[config.mk]
export PLATFORM = ihp-sg13g2
export DESIGN_NAME = memory_stage_load_store_unit
export DESIGN_NICKNAME = d
export VERILOG_FILES = /design/src/rtl/memory_stage_load_store_unit.sv
export SDC_FILE = /design/constraint.sdc
export NUM_CORES = 1
export LEC_CHECK = 0
export ABC_CLOCK_PERIOD_IN_PS = 2000
export BUFFER_PORTS_ARGS = -buffer_cell sg13g2_buf_1
export CAP_MARGIN = 15
export CELL_PAD_IN_SITES_DETAIL_PLACEMENT = 1
export CELL_PAD_IN_SITES_GLOBAL_PLACEMENT = 1
export CORE_MARGIN = 22
export CORE_UTILIZATION = 36
export CTS_BUF_LIST = sg13g2_buf_4 sg13g2_buf_8
export CTS_CLUSTER_SIZE = 8
export DETAILED_ROUTE_END_ITERATION = 10
export GPL_ROUTABILITY_DRIVEN = 1
export HOLD_SLACK_MARGIN = 0.03
export PLACE_DENSITY_LB_ADDON = 0.08
export SLEW_MARGIN = 30
export SYNTH_ARGS = -nofsm -noshare
export SYNTH_HDL_FRONTEND = slang
export SYNTH_SLANG_ARGS = --single-unit
[constraint.sdc]
create_clock -name clk -period 2 [get_ports clk]
set_input_delay 0.2 -clock clk [delete_from_list [all_inputs] [get_ports clk]]
set_output_delay 0.2 -clock clk [all_outputs]
set_load 0.02 [all_outputs]
[src/rtl/memory_stage_load_store_unit.sv]
// MEM-stage load/store unit: runs the EX/MEM memory request on an
// Avalon-MM data bus with waitrequest, stalls until it completes,
// aligns and extends load data, and flags bad requests.
//
// Ports:
//   clk, reset            clock, async active-high reset
//   mem_read_memory       load request
//   mem_write_memory      store request
//   mem_size_memory       00 byte, 01 half, 10 word, 11 illegal
//   mem_signed_memory     sign-extend sub-word loads
//   address_memory        byte address
//   write_data_memory     right-justified store data
//   read_data_memory      extended load result (held)
//   stall_memory          pipeline freeze
//   address_error_memory  combinational bad-request flag
//   avm_*                 Avalon-MM master signals
//
// Build option: LSU_PARTIAL_WORD_EN enables byte/half accesses;
// without it only aligned word accesses are legal.

`timescale 1ns/1ps

module memory_stage_load_store_unit (
  input  logic        clk,
  input  logic        reset,
  input  logic        mem_read_memory,
  input  logic        mem_write_memory,
  input  logic [1:0]  mem_size_memory,
  input  logic        mem_signed_memory,
  input  logic [31:0] address_memory,
  input  logic [31:0] write_data_memory,
  output logic [31:0] read_data_memory,
  output logic        stall_memory,
  output logic        address_error_memory,
  output logic [31:0] avm_address,
  output logic        avm_read,
  output logic        avm_write,
  output logic [31:0] avm_writedata,
  output logic [3:0]  avm_byteenable,
  input  logic [31:0] avm_readdata,
  input  logic        avm_waitrequest
);

  typedef enum logic [1:0] {
    S_IDLE,
    S_BUS,
    S_DONE
  } state_t;

  state_t state_q;
  state_t state_d;

  logic [1:0]  off;
  logic        any_req;
  logic        one_req;
  logic        aligned;
  logic        valid_req;
  logic        issue;
  logic        accept;
  logic [31:0] wd_lane;
  logic [31:0] ld_ext;

  assign off     = address_memory[1:0];
  assign any_req = mem_read_memory | mem_write_memory;
  assign one_req = mem_read_memory ^ mem_write_memory;

  // Size/alignment legality of the presented request.
  always_comb begin
    aligned = 1'b0;
`ifdef LSU_PARTIAL_WORD_EN
    unique case (mem_size_memory)
      2'b00:   aligned = 1'b1;
      2'b01:   aligned = ~off[0];
      2'b10:   aligned = (off == 2'b00);
      default: aligned = 1'b0;
    endcase
`else
    aligned = (mem_size_memory == 2'b10) &&
              (off == 2'b00);
`endif
  end

  assign valid_req = one_req & aligned;
  assign issue     = (state_q == S_IDLE) & valid_req;
  assign accept    = (state_q == S_BUS) & ~avm_waitrequest;

  // Never flagged while a bus access is in flight.
  assign address_error_memory =
    any_req & ~valid_req & (state_q != S_BUS);

  assign stall_memory = issue | (state_q == S_BUS);

  always_comb begin
    state_d = state_q;
    unique case (state_q)
      S_IDLE:  if (valid_req) state_d = S_BUS;
      S_BUS:   if (!avm_waitrequest) state_d = S_DONE;
      S_DONE:  state_d = S_IDLE;
      default: state_d = S_IDLE;
    endcase
  end

`ifdef LSU_PARTIAL_WORD_EN
  logic [3:0]  be_lane;
  logic [1:0]  off_q;
  logic [1:0]  size_q;
  logic        sgn_q;
  logic [7:0]  ld_byte;
  logic [15:0] ld_half;

  // Store lanes: replicate so the slave sees data on any lane.
  always_comb begin
    be_lane = 4'b1111;
    wd_lane = write_data_memory;
    unique case (mem_size_memory)
      2'b00: begin
        be_lane = 4'b0001 << off;
        wd_lane = {4{write_data_memory[7:0]}};
      end
      2'b01: begin
        be_lane = off[1] ? 4'b1100 : 4'b0011;
        wd_lane = {2{write_data_memory[15:0]}};
      end
      default: begin
        be_lane = 4'b1111;
        wd_lane = write_data_memory;
      end
    endcase
  end

  // Load lanes use the request captured at issue time.
  always_comb begin
    ld_byte = avm_readdata[7:0];
    unique case (off_q)
      2'b00: ld_byte = avm_readdata[7:0];
      2'b01: ld_byte = avm_readdata[15:8];
      2'b10: ld_byte = avm_readdata[23:16];
      default: ld_byte = avm_readdata[31:24];
    endcase
    ld_half = off_q[1] ? avm_readdata[31:16]
                       : avm_readdata[15:0];
    ld_ext = avm_readdata;
    unique case (size_q)
      2'b00:
        ld_ext = {{24{sgn_q & ld_byte[7]}}, ld_byte};
      2'b01:
        ld_ext = {{16{sgn_q & ld_half[15]}}, ld_half};
      default:
        ld_ext = avm_readdata;
    endcase
  end

  always_ff @(posedge clk or posedge reset) begin
    if (reset) begin
      avm_byteenable <= 4'b0000;
      off_q          <= 2'b00;
      size_q         <= 2'b10;
      sgn_q          <= 1'b0;
    end else if (issue) begin
      avm_byteenable <= be_lane;
      off_q          <= off;
      size_q         <= mem_size_memory;
      sgn_q          <= mem_signed_memory;
    end
  end
`else
  logic unused_sign;

  assign unused_sign    = mem_signed_memory;
  assign avm_byteenable = 4'b1111;
  assign wd_lane        = write_data_memory;
  assign ld_ext         = avm_readdata;
`endif

  always_ff @(posedge clk or posedge reset) begin
    if (reset) begin
      state_q          <= S_IDLE;
      avm_address      <= 32'h0;
      avm_writedata    <= 32'h0;
      avm_read         <= 1'b0;
      avm_write        <= 1'b0;
      read_data_memory <= 32'h0;
    end else begin
      state_q <= state_d;
      if (issue) begin
        avm_address   <= {address_memory[31:2], 2'b00};
        avm_writedata <= wd_lane;
        avm_read      <= mem_read_memory;
        avm_write     <= mem_write_memory;
      end
      if (accept) begin
        avm_read  <= 1'b0;
        avm_write <= 1'b0;
        if (avm_read) read_data_memory <= ld_ext;
      end
    end
  end

endmodule

[ihp-sg13g2_excerpts/config.mk]
# Some lines of ihp-sg13g2/config.mk
# The design's config.mk overrides what is set with ?=.
export DONT_USE_CELLS += \
sg13g2_lgcp_1 \
sg13g2_sighold \
sg13g2_slgcp_1 \
sg13g2_dfrbp_2
export IO_PLACER_V ?= Metal2
export IO_PLACER_H ?= Metal3
export MIN_ROUTING_LAYER    ?= Metal2
export MAX_ROUTING_LAYER    ?= Metal5
[ihp-sg13g2_excerpts/tech.lef]
# Some lines of ihp-sg13g2/lef/sg13g2_tech.lef
LAYER Metal2
  TYPE ROUTING ;
  DIRECTION VERTICAL ;
  PITCH 0.48 ;
  WIDTH 0.20 ;
END Metal2
LAYER Metal3
  TYPE ROUTING ;
  DIRECTION HORIZONTAL ;
  PITCH 0.42 ;
  WIDTH 0.20 ;
END Metal3
LAYER Metal4
  TYPE ROUTING ;
  DIRECTION VERTICAL ;
  PITCH 0.48 ;
  WIDTH 0.20 ;
END Metal4
LAYER Metal5
  TYPE ROUTING ;
  DIRECTION HORIZONTAL ;
  PITCH 0.42 ;
  WIDTH 0.20 ;
END Metal5
# Some lines of ihp-sg13g2/lef/sg13g2_stdcell.lef
SITE CoreSite
  CLASS CORE ;
  SIZE 0.48 BY 3.78 ;
END CoreSite
[ihp-sg13g2_excerpts/setRC.tcl]
# Some lines of ihp-sg13g2/setRC.tcl
# kohm/um and pF/um, for estimates until the routed wires are extracted.
set_layer_rc -layer Metal2 -resistance 2.53519E-03 -capacitance 1.69121E-04
set_layer_rc -layer Metal3 -resistance 1.54329E-03 -capacitance 1.82832E-04
set_layer_rc -layer Metal4 -resistance 6.31424E-04 -capacitance 1.66454E-04
set_layer_rc -layer Metal5 -resistance 6.84051E-04 -capacitance 8.57431E-05
set_wire_rc -signal -resistance 2.07259E-03 -capacitance 1.73072E-04
set_wire_rc -clock -resistance 2.48603E-03 -capacitance 1.44812E-04
[ihp-sg13g2_excerpts/cells.lib]
/* Parts of the Liberty data used for synthesis and timing (excerpt, values as in the source).
   Cells: for some kinds of gate, the type with the most total area after synthesis (run 1). It also
   covers part of the worst setup path after synthesis (run 1). Some of that path's arcs have their
   delay table, in full. Of an arc's conditions, only those that set its delay on the path are kept.
   Everything else is left out. */
/* ihp-sg13g2/lib/sg13g2_stdcell_typ_1p20V_25C.lib */
library (sg13g2_stdcell_typ_1p20V_25C) {
  delay_model : table_lookup;
  capacitive_load_unit (1,pf);
  leakage_power_unit : "1pW";
  time_unit : "1ns";
  voltage_unit : "1V";
  nom_temperature : 25;
  nom_voltage : 1.2;
  operating_conditions (sg13g2_stdcell_typ_1p20V_25C) {
    process : 1;
    temperature : 25;
    voltage : 1.2;
  }
  lu_table_template (TIMING_DELAY_7x7ds1) {
    variable_1 : input_net_transition;
    variable_2 : total_output_net_capacitance;
  }
  cell (sg13g2_buf_16) {
    area : 45.36;
    cell_leakage_power : 1385.39;
    pin (X) {
      direction : "output";
      function : "A";
      max_capacitance : 4.8;
    }
    pin (A) {
      direction : "input";
      capacitance : 0.0170499;
      rise_capacitance : 0.0173358;
      fall_capacitance : 0.016764;
    }
  }
  cell (sg13g2_buf_8) {
    area : 23.5872;
    pin (X) {
      direction : "output";
      function : "A";
      max_capacitance : 2.4;
      timing () {
        related_pin : "A";
        timing_sense : positive_unate;
        timing_type : combinational;
        cell_rise (TIMING_DELAY_7x7ds1) {
          index_1 ("0.0186, 0.0966, 0.174, 0.3294, 0.6408, 1.263, 2.5074");
          index_2 ("0.001, 0.1872, 0.312, 0.5184, 0.864, 1.44, 2.4");
          values ( \
            "0.0558704, 0.128711, 0.172578, 0.244419, 0.365035, 0.565099, 0.898737", \
            "0.0936785, 0.167695, 0.211413, 0.283443, 0.403843, 0.604508, 0.938082", \
            "0.118276, 0.194256, 0.23788, 0.309986, 0.430223, 0.630608, 0.964049", \
            "0.153844, 0.234287, 0.277558, 0.348997, 0.468887, 0.668695, 1.00243", \
            "0.202884, 0.292883, 0.335451, 0.406911, 0.526009, 0.725633, 1.05896", \
            "0.269509, 0.377137, 0.419155, 0.489546, 0.608051, 0.806617, 1.13888", \
            "0.359444, 0.487487, 0.536873, 0.606497, 0.725066, 0.923544, 1.25452" \
          );
        }
      }
    }
    pin (A) {
      direction : "input";
      capacitance : 0.00856578;
      rise_capacitance : 0.00870885;
      fall_capacitance : 0.00842272;
    }
  }
  cell (sg13g2_dfrbpq_1) {
    area : 48.9888;
    cell_leakage_power : 510.516;
    pin (Q) {
      direction : "output";
      function : "IQ";
      max_capacitance : 0.3;
      timing () {
        related_pin : "CLK";
        timing_sense : non_unate;
        timing_type : rising_edge;
        cell_rise (TIMING_DELAY_7x7ds1) {
          index_1 ("0.0186, 0.0966, 0.174, 0.3294, 0.6408, 1.263, 2.5074");
          index_2 ("0.001, 0.0234, 0.039, 0.0648, 0.108, 0.18, 0.3");
          values ( \
            "0.156312, 0.221556, 0.264872, 0.336742, 0.456284, 0.655461, 0.98727", \
            "0.193883, 0.259702, 0.303134, 0.374646, 0.494267, 0.693571, 1.02603", \
            "0.219552, 0.28525, 0.328671, 0.400172, 0.519756, 0.718981, 1.05283", \
            "0.258003, 0.323679, 0.367198, 0.438686, 0.558207, 0.75734, 1.0894", \
            "0.313349, 0.378983, 0.422406, 0.494019, 0.613563, 0.812697, 1.14462", \
            "0.389671, 0.455303, 0.498808, 0.570266, 0.689911, 0.889149, 1.22102", \
            "0.492522, 0.55849, 0.601935, 0.673454, 0.793027, 0.992345, 1.32417" \
          );
        }
      }
    }
    pin (CLK) {
      direction : "input";
      capacitance : 0.00276968;
      rise_capacitance : 0.00296935;
      fall_capacitance : 0.00253673;
    }
    pin (D) {
      direction : "input";
      capacitance : 0.00141962;
      rise_capacitance : 0.00140953;
      fall_capacitance : 0.00142972;
    }
    pin (RESET_B) {
      direction : "input";
      capacitance : 0.00508666;
      rise_capacitance : 0.00509659;
      fall_capacitance : 0.00507838;
    }
    ff (IQ,IQN) {
      clear : "RESET_B'";
      clocked_on : "CLK";
      next_state : "D";
    }
  }
  cell (sg13g2_mux2_1) {
    area : 18.144;
    cell_leakage_power : 246.339;
    pin (X) {
      direction : "output";
      function : "(!S*A0)+(S*A1)";
      max_capacitance : 0.3;
      timing () {
        related_pin : "S";
        timing_sense : negative_unate;
        timing_type : combinational;
        when : "(A0 * !A1)";
        cell_fall (TIMING_DELAY_7x7ds1) {
          index_1 ("0.0186, 0.0966, 0.174, 0.3294, 0.6408, 1.263, 2.5074");
          index_2 ("0.001, 0.0234, 0.039, 0.0648, 0.108, 0.18, 0.3");
          values ( \
            "0.138607, 0.204684, 0.240811, 0.299048, 0.395457, 0.555442, 0.821987", \
            "0.171992, 0.237997, 0.274246, 0.332492, 0.428918, 0.58914, 0.855724", \
            "0.193266, 0.259153, 0.295551, 0.353757, 0.450214, 0.610351, 0.876965", \
            "0.223782, 0.289763, 0.326061, 0.384371, 0.480781, 0.640974, 0.90745", \
            "0.268417, 0.334422, 0.370815, 0.429111, 0.525507, 0.685743, 0.952196", \
            "0.330238, 0.396961, 0.433315, 0.491585, 0.588106, 0.748273, 1.01484", \
            "0.412935, 0.481315, 0.517845, 0.576458, 0.672935, 0.833431, 1.0999" \
          );
        }
      }
    }
    pin (A0) {
      direction : "input";
      capacitance : 0.00278055;
      rise_capacitance : 0.00282301;
      fall_capacitance : 0.00273808;
    }
    pin (A1) {
      direction : "input";
      capacitance : 0.00288461;
      rise_capacitance : 0.0029269;
      fall_capacitance : 0.00284232;
    }
    pin (S) {
      direction : "input";
      capacitance : 0.00505031;
      rise_capacitance : 0.00509659;
      fall_capacitance : 0.00500403;
    }
  }
}
-- Word-level counts from Yosys, hierarchy flattened
Cells that the tools add are included.
- bitwise logic cells: 10
- reductions and logical operators: 6
- equality and inequality tests: 5
- muxes and demuxes: 7
- operators with widths (operator ; count):
    1-bit bitwise AND ; 5
    2-bit logical NOT ; 2
    1-bit 2-to-1 mux ; 4
    2-bit 2-to-1 mux ; 2
    2-bit inequality test (second input constant) ; 2
    2-bit one-hot mux with 2 select lines ; 1
    2-bit AND reduction ; 2
    2-bit by 1-bit equality test with 1-bit output (second input constant) ; 1
    2-bit equality test (second input constant) ; 1
    2-bit by 1-bit inequality test with 1-bit output (second input constant) ; 1
    1-bit inverter ; 2
    1-bit OR ; 2
    2-bit nonzero test ; 1
    1-bit logical AND ; 1
    1-bit XOR ; 1
- output and inout bits: 104
- input port bits: 104
- register bits: 98
- word-level logic and storage cells: 34

-- Logic depth before layout (Yosys ltp)
Gate-level depths: netlist (run 1).
- depth in word-level cells: 6
- gate-level depth with buffers: 5

-- Worst setup path after synthesis (run 1)
Ideal clock, no wire load.
- path kind: flip-flop to flip-flop
- start point: reg avm_read
- end point: reg read_data_memory[0]
- arrival time: 897 ps
- path slack: 981 ps
- stages on the path, launching flop included: 5
- clock period less this slack: 1019 ps
- required time: 1878 ps
- path through: dfrbpq_1 > inv_1 > nor4_2 > buf_8 > mux2_1
- cells in the longest elaborated chain, start to end: 1
- ends and longest elaborated chain (item ; line ; text):
    from (decl) ; 36 ; output logic avm_read,
    from (signal assigned) ; 188 ; avm_read <= mem_read_memory;
    2-bit AND reduction (no line) ; - ;
    to (signal assigned) ; 194 ; if (avm_read) read_data_memory <= ld_ext;
    to (decl) ; 32 ; output logic [31:0] read_data_memory,
No other way between the ends.
A chain may end at the register's enable or synchronous reset.

-- Worst setup path in the final report (run 1)
- start point: reg state_q[0]
- end point: reg read_data_memory[26]
- cells in the longest elaborated chain, start to end: 3
- ends and longest elaborated chain (item ; line ; text):
    from (decl) ; 50 ; state_t state_q;
    from (signal assigned) ; 184 ; state_q <= state_d;
    2-bit by 1-bit equality test with 1-bit output ; 85 ; assign accept = (state_q == S_BUS) & ~avm_waitrequest;
    1-bit bitwise AND ; 85 ;
    2-bit AND reduction (no line) ; - ;
No other way between the ends.

-- The excerpt's cells in the synthesized netlist (run 1)
- instances and area (library cell ; count ; area of all instances (um2)):
    dfrbpq_1 ; 98 ; 4800.9
    mux2_1 ; 96 ; 1741.8
    buf_16 ; 6 ; 272.2
    buf_8 ; 4 ; 94.3
    types not in the excerpt (16) ; 32 ; 279.4
    total ; 236 ; 7188.7

-- Slew, load and delay along the worst setup path after synthesis (run 1)
Ideal clock, no wire load.
- path kind: flip-flop to flip-flop
- launch clock arrival: 0.0000 ns
- arc by arc (library cell ; timing arc ; transitions ; input transition (ns) ; fanout ; output load (pF) ; arc delay (ns)):
    dfrbpq_1 ; CLK -> Q ; rise -> rise ; 0.0000 ; 2 ; 0.0229 ; 0.2111
    inv_1 ; A -> Y ; rise -> fall ; 0.1013 ; 2 ; 0.0082 ; 0.0658
    nor4_2 ; D -> Y ; fall -> rise ; 0.0463 ; 5 ; 0.0363 ; 0.2854
    buf_8 ; A -> X ; rise -> rise ; 0.3586 ; 10 ; 0.0510 ; 0.1803
    mux2_1 ; S -> X ; rise -> fall ; 0.0522 ; 1 ; 0.0014 ; 0.1542
- arrival time: 0.8967 ns
- required time: 1.8779 ns
- path slack: 0.9812 ns

==> summary.md, run 1 <==
| Metric | Value |
|---|---|
| Status | `finished with violations` |
| Violated checks | `max-fanout violations` |
| Hold_buf cts | `0` |
| Drt drc | `0` |
| WP data arrival | `1440 ps` |
| Maximum clock insertion buffer count | `2` |
| Routed WL per cell | `34.0 um` |
| Antenna diode count | `0` |
| Worst Setup End Kind | `flop` |
| Max Used Layer | `Metal4` |
| Finished Cell Area | `8980 sq um` |
| Final period util | `0.666` |
| Via count of the first global-routing pass | `3117` |
| Final setup margin | `669 ps` |
| Mapped Area | `7190 sq um` |
| Setup TNS | `0 ps` |
| Finished Layout Cells | `487` |
| Synth Instances | `236` |
| Clock network power share | `0.191` |
| Post-route minimum period | `1330 ps` |
| Metal4 routed wirelength | `11 um` |
| Hold_sp | `avm_readdata[31]` |
| Place WS | `497 ps` |
| Post-CTS setup buffers | `0` |
| Data required, critical path | `2110 ps` |
| IO buf count | `200` |
| Area growth, synth to finish | `25.0%` |
| Area of the multi-input gates | `1930 sq um` |
| Clk sink count | `98` |
| Core ar. | `19700 sq um` |
| ANT nets after route | `0` |
| Clock skew | `3.38 ps` |
| Sequential cell area | `4800 sq um` |
| Netlist cell types | `20` |
| Leakage power | `691 nW` |
| RSZ-0062 raised after global routing | `no` |
| P_sw | `1.35 mW` |
| Commonest non-fill, non-tap cell in the layout | `buf_1` |
| R2R Setup Slk | `670 ps` |
| Int Power | `4.59 mW` |
| DIE AREA | `34300 sq um` |
| Combinational Power Share | `0.199` |
| FILL cells | `1285` |
| Die X | `185 um` |
| Reg2reg path depth | `5` |
| Final hold vios | `0` |
| Number of max-cap violations | `0` |
| First-pass GRT wire length | `23.9 mm` |
| Placed Instance Area | `8510 sq um` |
| Initial antenna violation count | `0` |
| Most frequent cells in the layout | `buf_1 (228), dfrbpq_1 (98), mux2_1 (96)` |
| HP Class | `in -> reg` |
| Final wirelength | `16.6 mm` |
| Worst relative slew slack | `0.839` |
| Final Slew Violations | `0` |
| Slowest CP cell | `nor4_2` |
| Crit path max fanout | `8` |
| Tap cells | `0` |
| Synth warnings | `1` |
| Clk slew on worst S/H paths | `30 ps` |
| Peak Freq | `751 MHz` |
| Vias post-DR | `2570` |
| Worst R2R End | `read_data_memory[26]` |
| Total gr overflow | `0` |
| Synth Register Bits | `98` |
| Critical path type | `reg -> reg` |
| Layout cell share with drive strength beyond 1 | `0.0534` |
| H-tree levels | `4` |
| Clock latency on the worst-skew pair | `230 ps` |
| WL Metal2 | `8.59 mm` |
| Gates resized, CTS repair | `0` |
| Max-fanout violation count | `1` |
| Syn_area_per_cell | `30.5 sq um` |
| Max rail drop VDD | `6.14 mV` |
| Drt pass-1 iters | `4` |
| Reg2reg start | `state_q[0]` |
| Hpwl dp | `13.9 mm` |
| Vias per cell | `5.28` |
| Pin count of the biggest net entering global routing | `17` |
| Die H | `185 um` |
| CP max stage delay | `370 ps` |
| CP Cell Sequence | `inv_2 > nor4_2 > buf_2 > buf_4 > mux2_1` |
| Sequential Power Share | `0.610` |
| Initial Util | `0.364` |
| I/O pin count | `208` |
| Metal3 Routed Length | `7.97 mm` |
| Final #Nets | `579` |
| Register area share after synthesis | `0.668` |
| CTS tree | `built` |
| Total CTS buffers | `17` |
| WHS Path Cells | `2` |
| Final setup violation count | `0` |
| DP Cell Count | `456` |
| P per Cell Area | `662 nW/um^2` |
| GR Util All Layers | `0.0656` |
| Hold Path Sink | `read_data_memory[31]` |
| RePlAce Congestion | `0.569` |
| Root Buffer | `buf_8` |
| DRT iter0 DRCs | `55` |
| Actual slew at the worst max-slew pin | `404 ps` |
| Row count | `37` |
| Critical path startpoint category | `flop` |
| Sw frac | `0.227` |
-- area by class of cell --
class | count | area share
Sequential cell | 98 | 0.534
Multi-Input combinational cell | 115 | 0.215
Timing Repair Buffer | 232 | 0.189
Clock buffer | 17 | 0.0446
Clock inverter | 14 | 0.00848
Tie cell | 6 | 0.00485
Inverter | 5 | 0.00343
-- Yosys cell counts --
cell type,count,area [sq um]
buf_8,4,94.3
dfrbpq_1,98,4800
tielo,1,7.26
xor2_1,1,14.5
nor2_1,3,21.8
buf_16,6,272
inv_1,4,21.8
nand4_1,2,21.8
nor2b_1,1,9.07
nor2_2,1,10.9
nand2_1,1,7.26
mux2_1,96,1740
tiehi,1,7.26
a21oi_1,5,45.4
and2_1,2,18.1
nor2b_2,1,12.7
buf_1,6,43.5
nand3_1,1,9.07
inv_2,1,7.26
nor4_2,1,21.8
-- power groups by stage --
stage / registers, mW / logic, mW / clock network, mW
after floorplan: 3.98 / 0.361 / 0
after global routing: 3.68 / 1.28 / 1.25
after detailed placement: 3.66 / 1.21 / 0
final: 3.63 / 1.18 / 1.14
after global placement: 3.65 / 1.21 / 0
after CTS: 3.64 / 1.22 / 1.17
-- how the worst max path moves through the flow --
stage | start | end | slack (ps)
after floorplan | reset | avm_address[10] | 740
after global placement | mem_read_memory | avm_writedata[27] | 510
after detailed placement | mem_read_memory | avm_writedata[27] | 500
after CTS | state_q[0] | read_data_memory[22] | 620
after global routing | state_q[0] | read_data_memory[22] | 530
final | state_q[0] | read_data_memory[26] | 670
-- logic make-up (layout without fill, tap and decap cells) --
group           after synthesis  after routing  synth area share
flops                        98             98             0.668
mux                          96             96             0.242
buf+inv                      21            268            0.0611
simple gates                 13             13            0.0184
compound gates                5              5           0.00631
other cells                   2              6           0.00202
xor+xnor                      1              1           0.00202
-- registers in the layout, summed over array words and instances (netlist names) --
signal	cells
avm_writedata	32
read_data_memory	32
avm_address	30
state_q	2
avm_read	1
avm_write	1
-- metal layers --
| metal | up-vias | GRT usage |
|---|---|---|
| Metal3 | 3 | 0.111 |
| Metal5 | - | 0 |
| Metal2 | 1184 | 0.156 |
| Metal4 | 0 | 0 |
| Metal1 | 1383 | - |
-- through the flow --
| stage | hold WS (ps) | util | power, mW |
|---|---|---|---|
| floorplan | 276 | - | 4.34 |
| global placement | 307 | 0.431 | 4.85 |
| detailed placement | 306 | 0.431 | 4.87 |
| CTS | 140 | 0.455 | 6.03 |
| global route | 132 | 0.455 | 6.21 |
| finish | 154 | 0.455 | 5.95 |
-- critical path: cells and delay by family, from the launching register on --
| family | cells | cell delay (ps) |
|---|---|---|
| multiplexers | 1 | 170 |
| AND/OR/NAND/NOR | 1 | 370 |
| buffers and inverters | 3 | 470 |
| flip-flops | 1 | 210 |
Note: power is estimated with default switching activity, not from simulation.
==> run 2, diff against run 1 <==
--- a/config.mk
+++ b/config.mk
@@ -5,13 +5,13 @@
 export SDC_FILE = /design/constraint.sdc
 export NUM_CORES = 1
 export LEC_CHECK = 0
-export ABC_CLOCK_PERIOD_IN_PS = 2000
+export ABC_CLOCK_PERIOD_IN_PS = 1300
 export BUFFER_PORTS_ARGS = -buffer_cell sg13g2_buf_1
 export CAP_MARGIN = 15
 export CELL_PAD_IN_SITES_DETAIL_PLACEMENT = 1
 export CELL_PAD_IN_SITES_GLOBAL_PLACEMENT = 1
 export CORE_MARGIN = 22
-export CORE_UTILIZATION = 36
+export CORE_UTILIZATION = 39
 export CTS_BUF_LIST = sg13g2_buf_4 sg13g2_buf_8
 export CTS_CLUSTER_SIZE = 8
 export DETAILED_ROUTE_END_ITERATION = 10
==> constraint.sdc (replaced) <==
create_clock -name clk -period 1.3 [get_ports clk]
set_input_delay 0.13 -clock clk [delete_from_list [all_inputs] [get_ports clk]]
set_output_delay 0.13 -clock clk [all_outputs]
set_load 0.02 [all_outputs]
==> run 2 against run 1 <==
The flow still finishes with violations (max-fanout violations). Clock-buffer cell count unchanged. Sequential power up 54%. Power up 57%. Die area down 5.9%. First-iteration DRC count up 25%. Wire length up 15%. Clock skew down 1.9 ps. Critical endpoint is now address_error_memory. Cell count up 20%. Utilization up 13 points.
==> summary.md, run 2 (synthesis gave the netlist of run 1 again) <==
| Metric | Value |
|---|---|
| Status | `finished with violations (unchanged)` |
| Violated checks | `max-fanout violations (unchanged)` |
| Final #Nets | `678 (was 579)` |
| Most frequent cells in the layout | `buf_1 (226), dfrbpq_1 (98), mux2_1 (96) (was buf_1 (228), dfrbpq_1 (98), mux2_1 (96))` |
| Final period util | `0.915` |
| DRT iter0 DRCs | `69 (was 55)` |
| Largest registers | `avm_writedata: 32 flops, read_data_memory: 32 flops, avm_address: 30 flops (unchanged)` |
| Commonest non-fill, non-tap cell in the layout | `buf_1 (unchanged)` |
| Vias per cell | `5.13 (was 5.28)` |
| Root Buffer | `buf_4 (was buf_8)` |
| Drt pass-1 iters | `4 (unchanged)` |
| Die X | `180 um (was 185 um)` |
| Antenna diode count | `0 (unchanged)` |
| Number of max-cap violations | `0 (unchanged)` |
| Final hold vios | `0 (unchanged)` |
| Clk slew on worst S/H paths | `40 ps (was 30 ps)` |
| ANT nets after route | `0 (unchanged)` |
| Maximum clock insertion buffer count | `2 (unchanged)` |
| WHS | `46.8 ps (was 154 ps)` |
| I/O pin count | `208 (unchanged)` |
| Die H | `180 um (was 185 um)` |
| RSZ-0062 raised after global routing | `no (unchanged)` |
| Hpwl dp | `13.9 mm (about the same)` |
| Worst relative slew slack | `0.905 (was 0.839)` |
| Final Slew Violations | `0 (unchanged)` |
| HP Class | `in -> reg (unchanged)` |
| CTS tree | `built (unchanged)` |
| Area growth, synth to finish | `47.0% (was 25.0%)` |
| Final wirelength | `19.1 mm (was 16.6 mm)` |
| Tap cells | `0 (unchanged)` |
| Data required, critical path | `1170 ps (was 2110 ps)` |
| GR Util All Layers | `0.0797 (was 0.0656)` |
| Post-route minimum period | `1190 ps` |
| Via count of the first global-routing pass | `3562 (was 3117)` |
| DIE AREA | `32300 sq um (was 34300 sq um)` |
| Max rail drop VDD | `11.0 mV (was 6.14 mV)` |
| Core ar. | `17900 sq um (was 19700 sq um)` |
| Pin count of the biggest net entering global routing | `17 (unchanged)` |
| Finished Cell Area | `10600 sq um (was 8980 sq um)` |
| Sequential Power Share | `0.599 (was 0.610)` |
| Place WS | `90.0 ps (was 497 ps)` |
| Final setup violation count | `0 (unchanged)` |
| First-pass GRT wire length | `27.7 mm (was 23.9 mm)` |
| Vias post-DR | `3006 (was 2570)` |
| Max-fanout violation count | `1 (unchanged)` |
| RePlAce Congestion | `0.554 (was 0.569)` |
| Final setup margin | `111 ps (was 669 ps)` |
| Reg2reg path depth | `5 (unchanged)` |
| Initial antenna violation count | `0 (unchanged)` |
| Hold_sp | `address_memory[1] (was avm_readdata[31])` |
| Total gr overflow | `0 (unchanged)` |
| H-tree levels | `4 (unchanged)` |
| Gates resized, CTS repair | `0 (unchanged)` |
| Clock network power share | `0.182 (was 0.191)` |
| Row count | `35 (was 37)` |
| Worst Setup SP | `state_q[0] (unchanged)` |
| Clock latency on the worst-skew pair | `330 ps (was 230 ps)` |
| Sw frac | `0.231 (was 0.227)` |
| WP data arrival | `1060 ps (was 1440 ps)` |
| Routed WL per cell | `32.5 um (was 34.0 um)` |
| Reg2reg start | `state_q[1] (was state_q[0])` |
| P per Cell Area | `885 nW/um^2 (was 662 nW/um^2)` |
| Total CTS buffers | `17 (unchanged)` |
| Worst Setup End Kind | `primary output (was flop)` |
| Finished Core Util | `0.590 (was 0.455)` |
| Layout cell share with drive strength beyond 1 | `0.0546 (was 0.0534)` |
| Crit path max fanout | `5 (was 8)` |
| Leakage power | `489 nW (was 691 nW)` |
| Drt drc | `0 (unchanged)` |
| Critical path type | `reg -> out (was reg -> reg)` |
| Peak Freq | `841 MHz` |
| Clock skew | `1.49 ps (was 3.38 ps)` |
| WHS Path Cells | `4 (was 2)` |
| Combinational Power Share | `0.219 (was 0.199)` |
| Setup TNS | `0 ps (unchanged)` |
| Int Power | `7.19 mW (was 4.59 mW)` |
| Initial Util | `0.401 (was 0.364)` |
| P_sw | `2.15 mW (was 1.35 mW)` |
| IO buf count | `200 (unchanged)` |
| Placed Instance Area | `8550 sq um (was 8510 sq um)` |
| Clk sink count | `98 (unchanged)` |
| Critical path startpoint category | `flop (unchanged)` |
| Actual slew at the worst max-slew pin | `238 ps (was 404 ps)` |
==> run 2: worst max-delay path, stage by stage, from the launching register on <==
cell and delay [ps]:
dfrbpq_1 220, nor2b_1 210, nor2_1 90, and2_1 90, buf_1 120
==> run 2: path summary, 6_finish.rpt <==
| path | endpoint | slack [ps] |
|---|---|---|
| hold reg to reg | state_q[0] | 320 |
| hold / removal | state_q[0] | 50 |
| min in group asynchronous | read_data_memory[29] | 180 |
| setup / recovery | address_error_memory | 110 |
| max in group asynchronous | avm_writedata[17] | 750 |
| setup reg to reg | avm_address[22] | 220 |
==> run 2: per-layer routing <==
layer | GRT usage | wire [um] | up-vias
Metal3 | 0.122 | 8400 | 4
Metal5 | 0 | 0 | -
Metal4 | 0 | 6 | 0
Metal2 | 0.207 | 10700 | 1420
Metal1 | - | - | 1582
==> run 2: area by class of cell <==
type / count / area (sq um)
fillers: 1093 / 7340
flip-flops and latches: 98 / 4800
repair buffers: 331 / 3290
multi-input cells: 115 / 1930
clock buffers: 17 / 392
clock inverters: 14 / 76.2
tie cells: 6 / 43.5
inverters: 5 / 30.8
==> run 2: what timing repair did <==
item	in CTS	in global routing
hold endpoints to repair	95	0
hold buffers	95	0
setup buffers	0	0
==> run 2: power groups by stage <==
stage	Combinational [mW]	Sequential [mW]	Clock, mW
2_1_floorplan	0.555	6.13	0
3_3_place_gp	1.86	5.61	0
3_5_place_dp	1.87	5.63	0
4_1_cts	2.06	5.60	1.75
5_1_grt	2.20	5.67	1.87
6_report	2.04	5.60	1.71
==> run 2: through the flow <==
step | instances | power, mW
global placement | 460 | 7.46
finish | 586 | 9.35
floorplan | 240 | 6.68
global route | 586 | 9.74
CTS | 586 | 9.40
detailed placement | 460 | 7.50
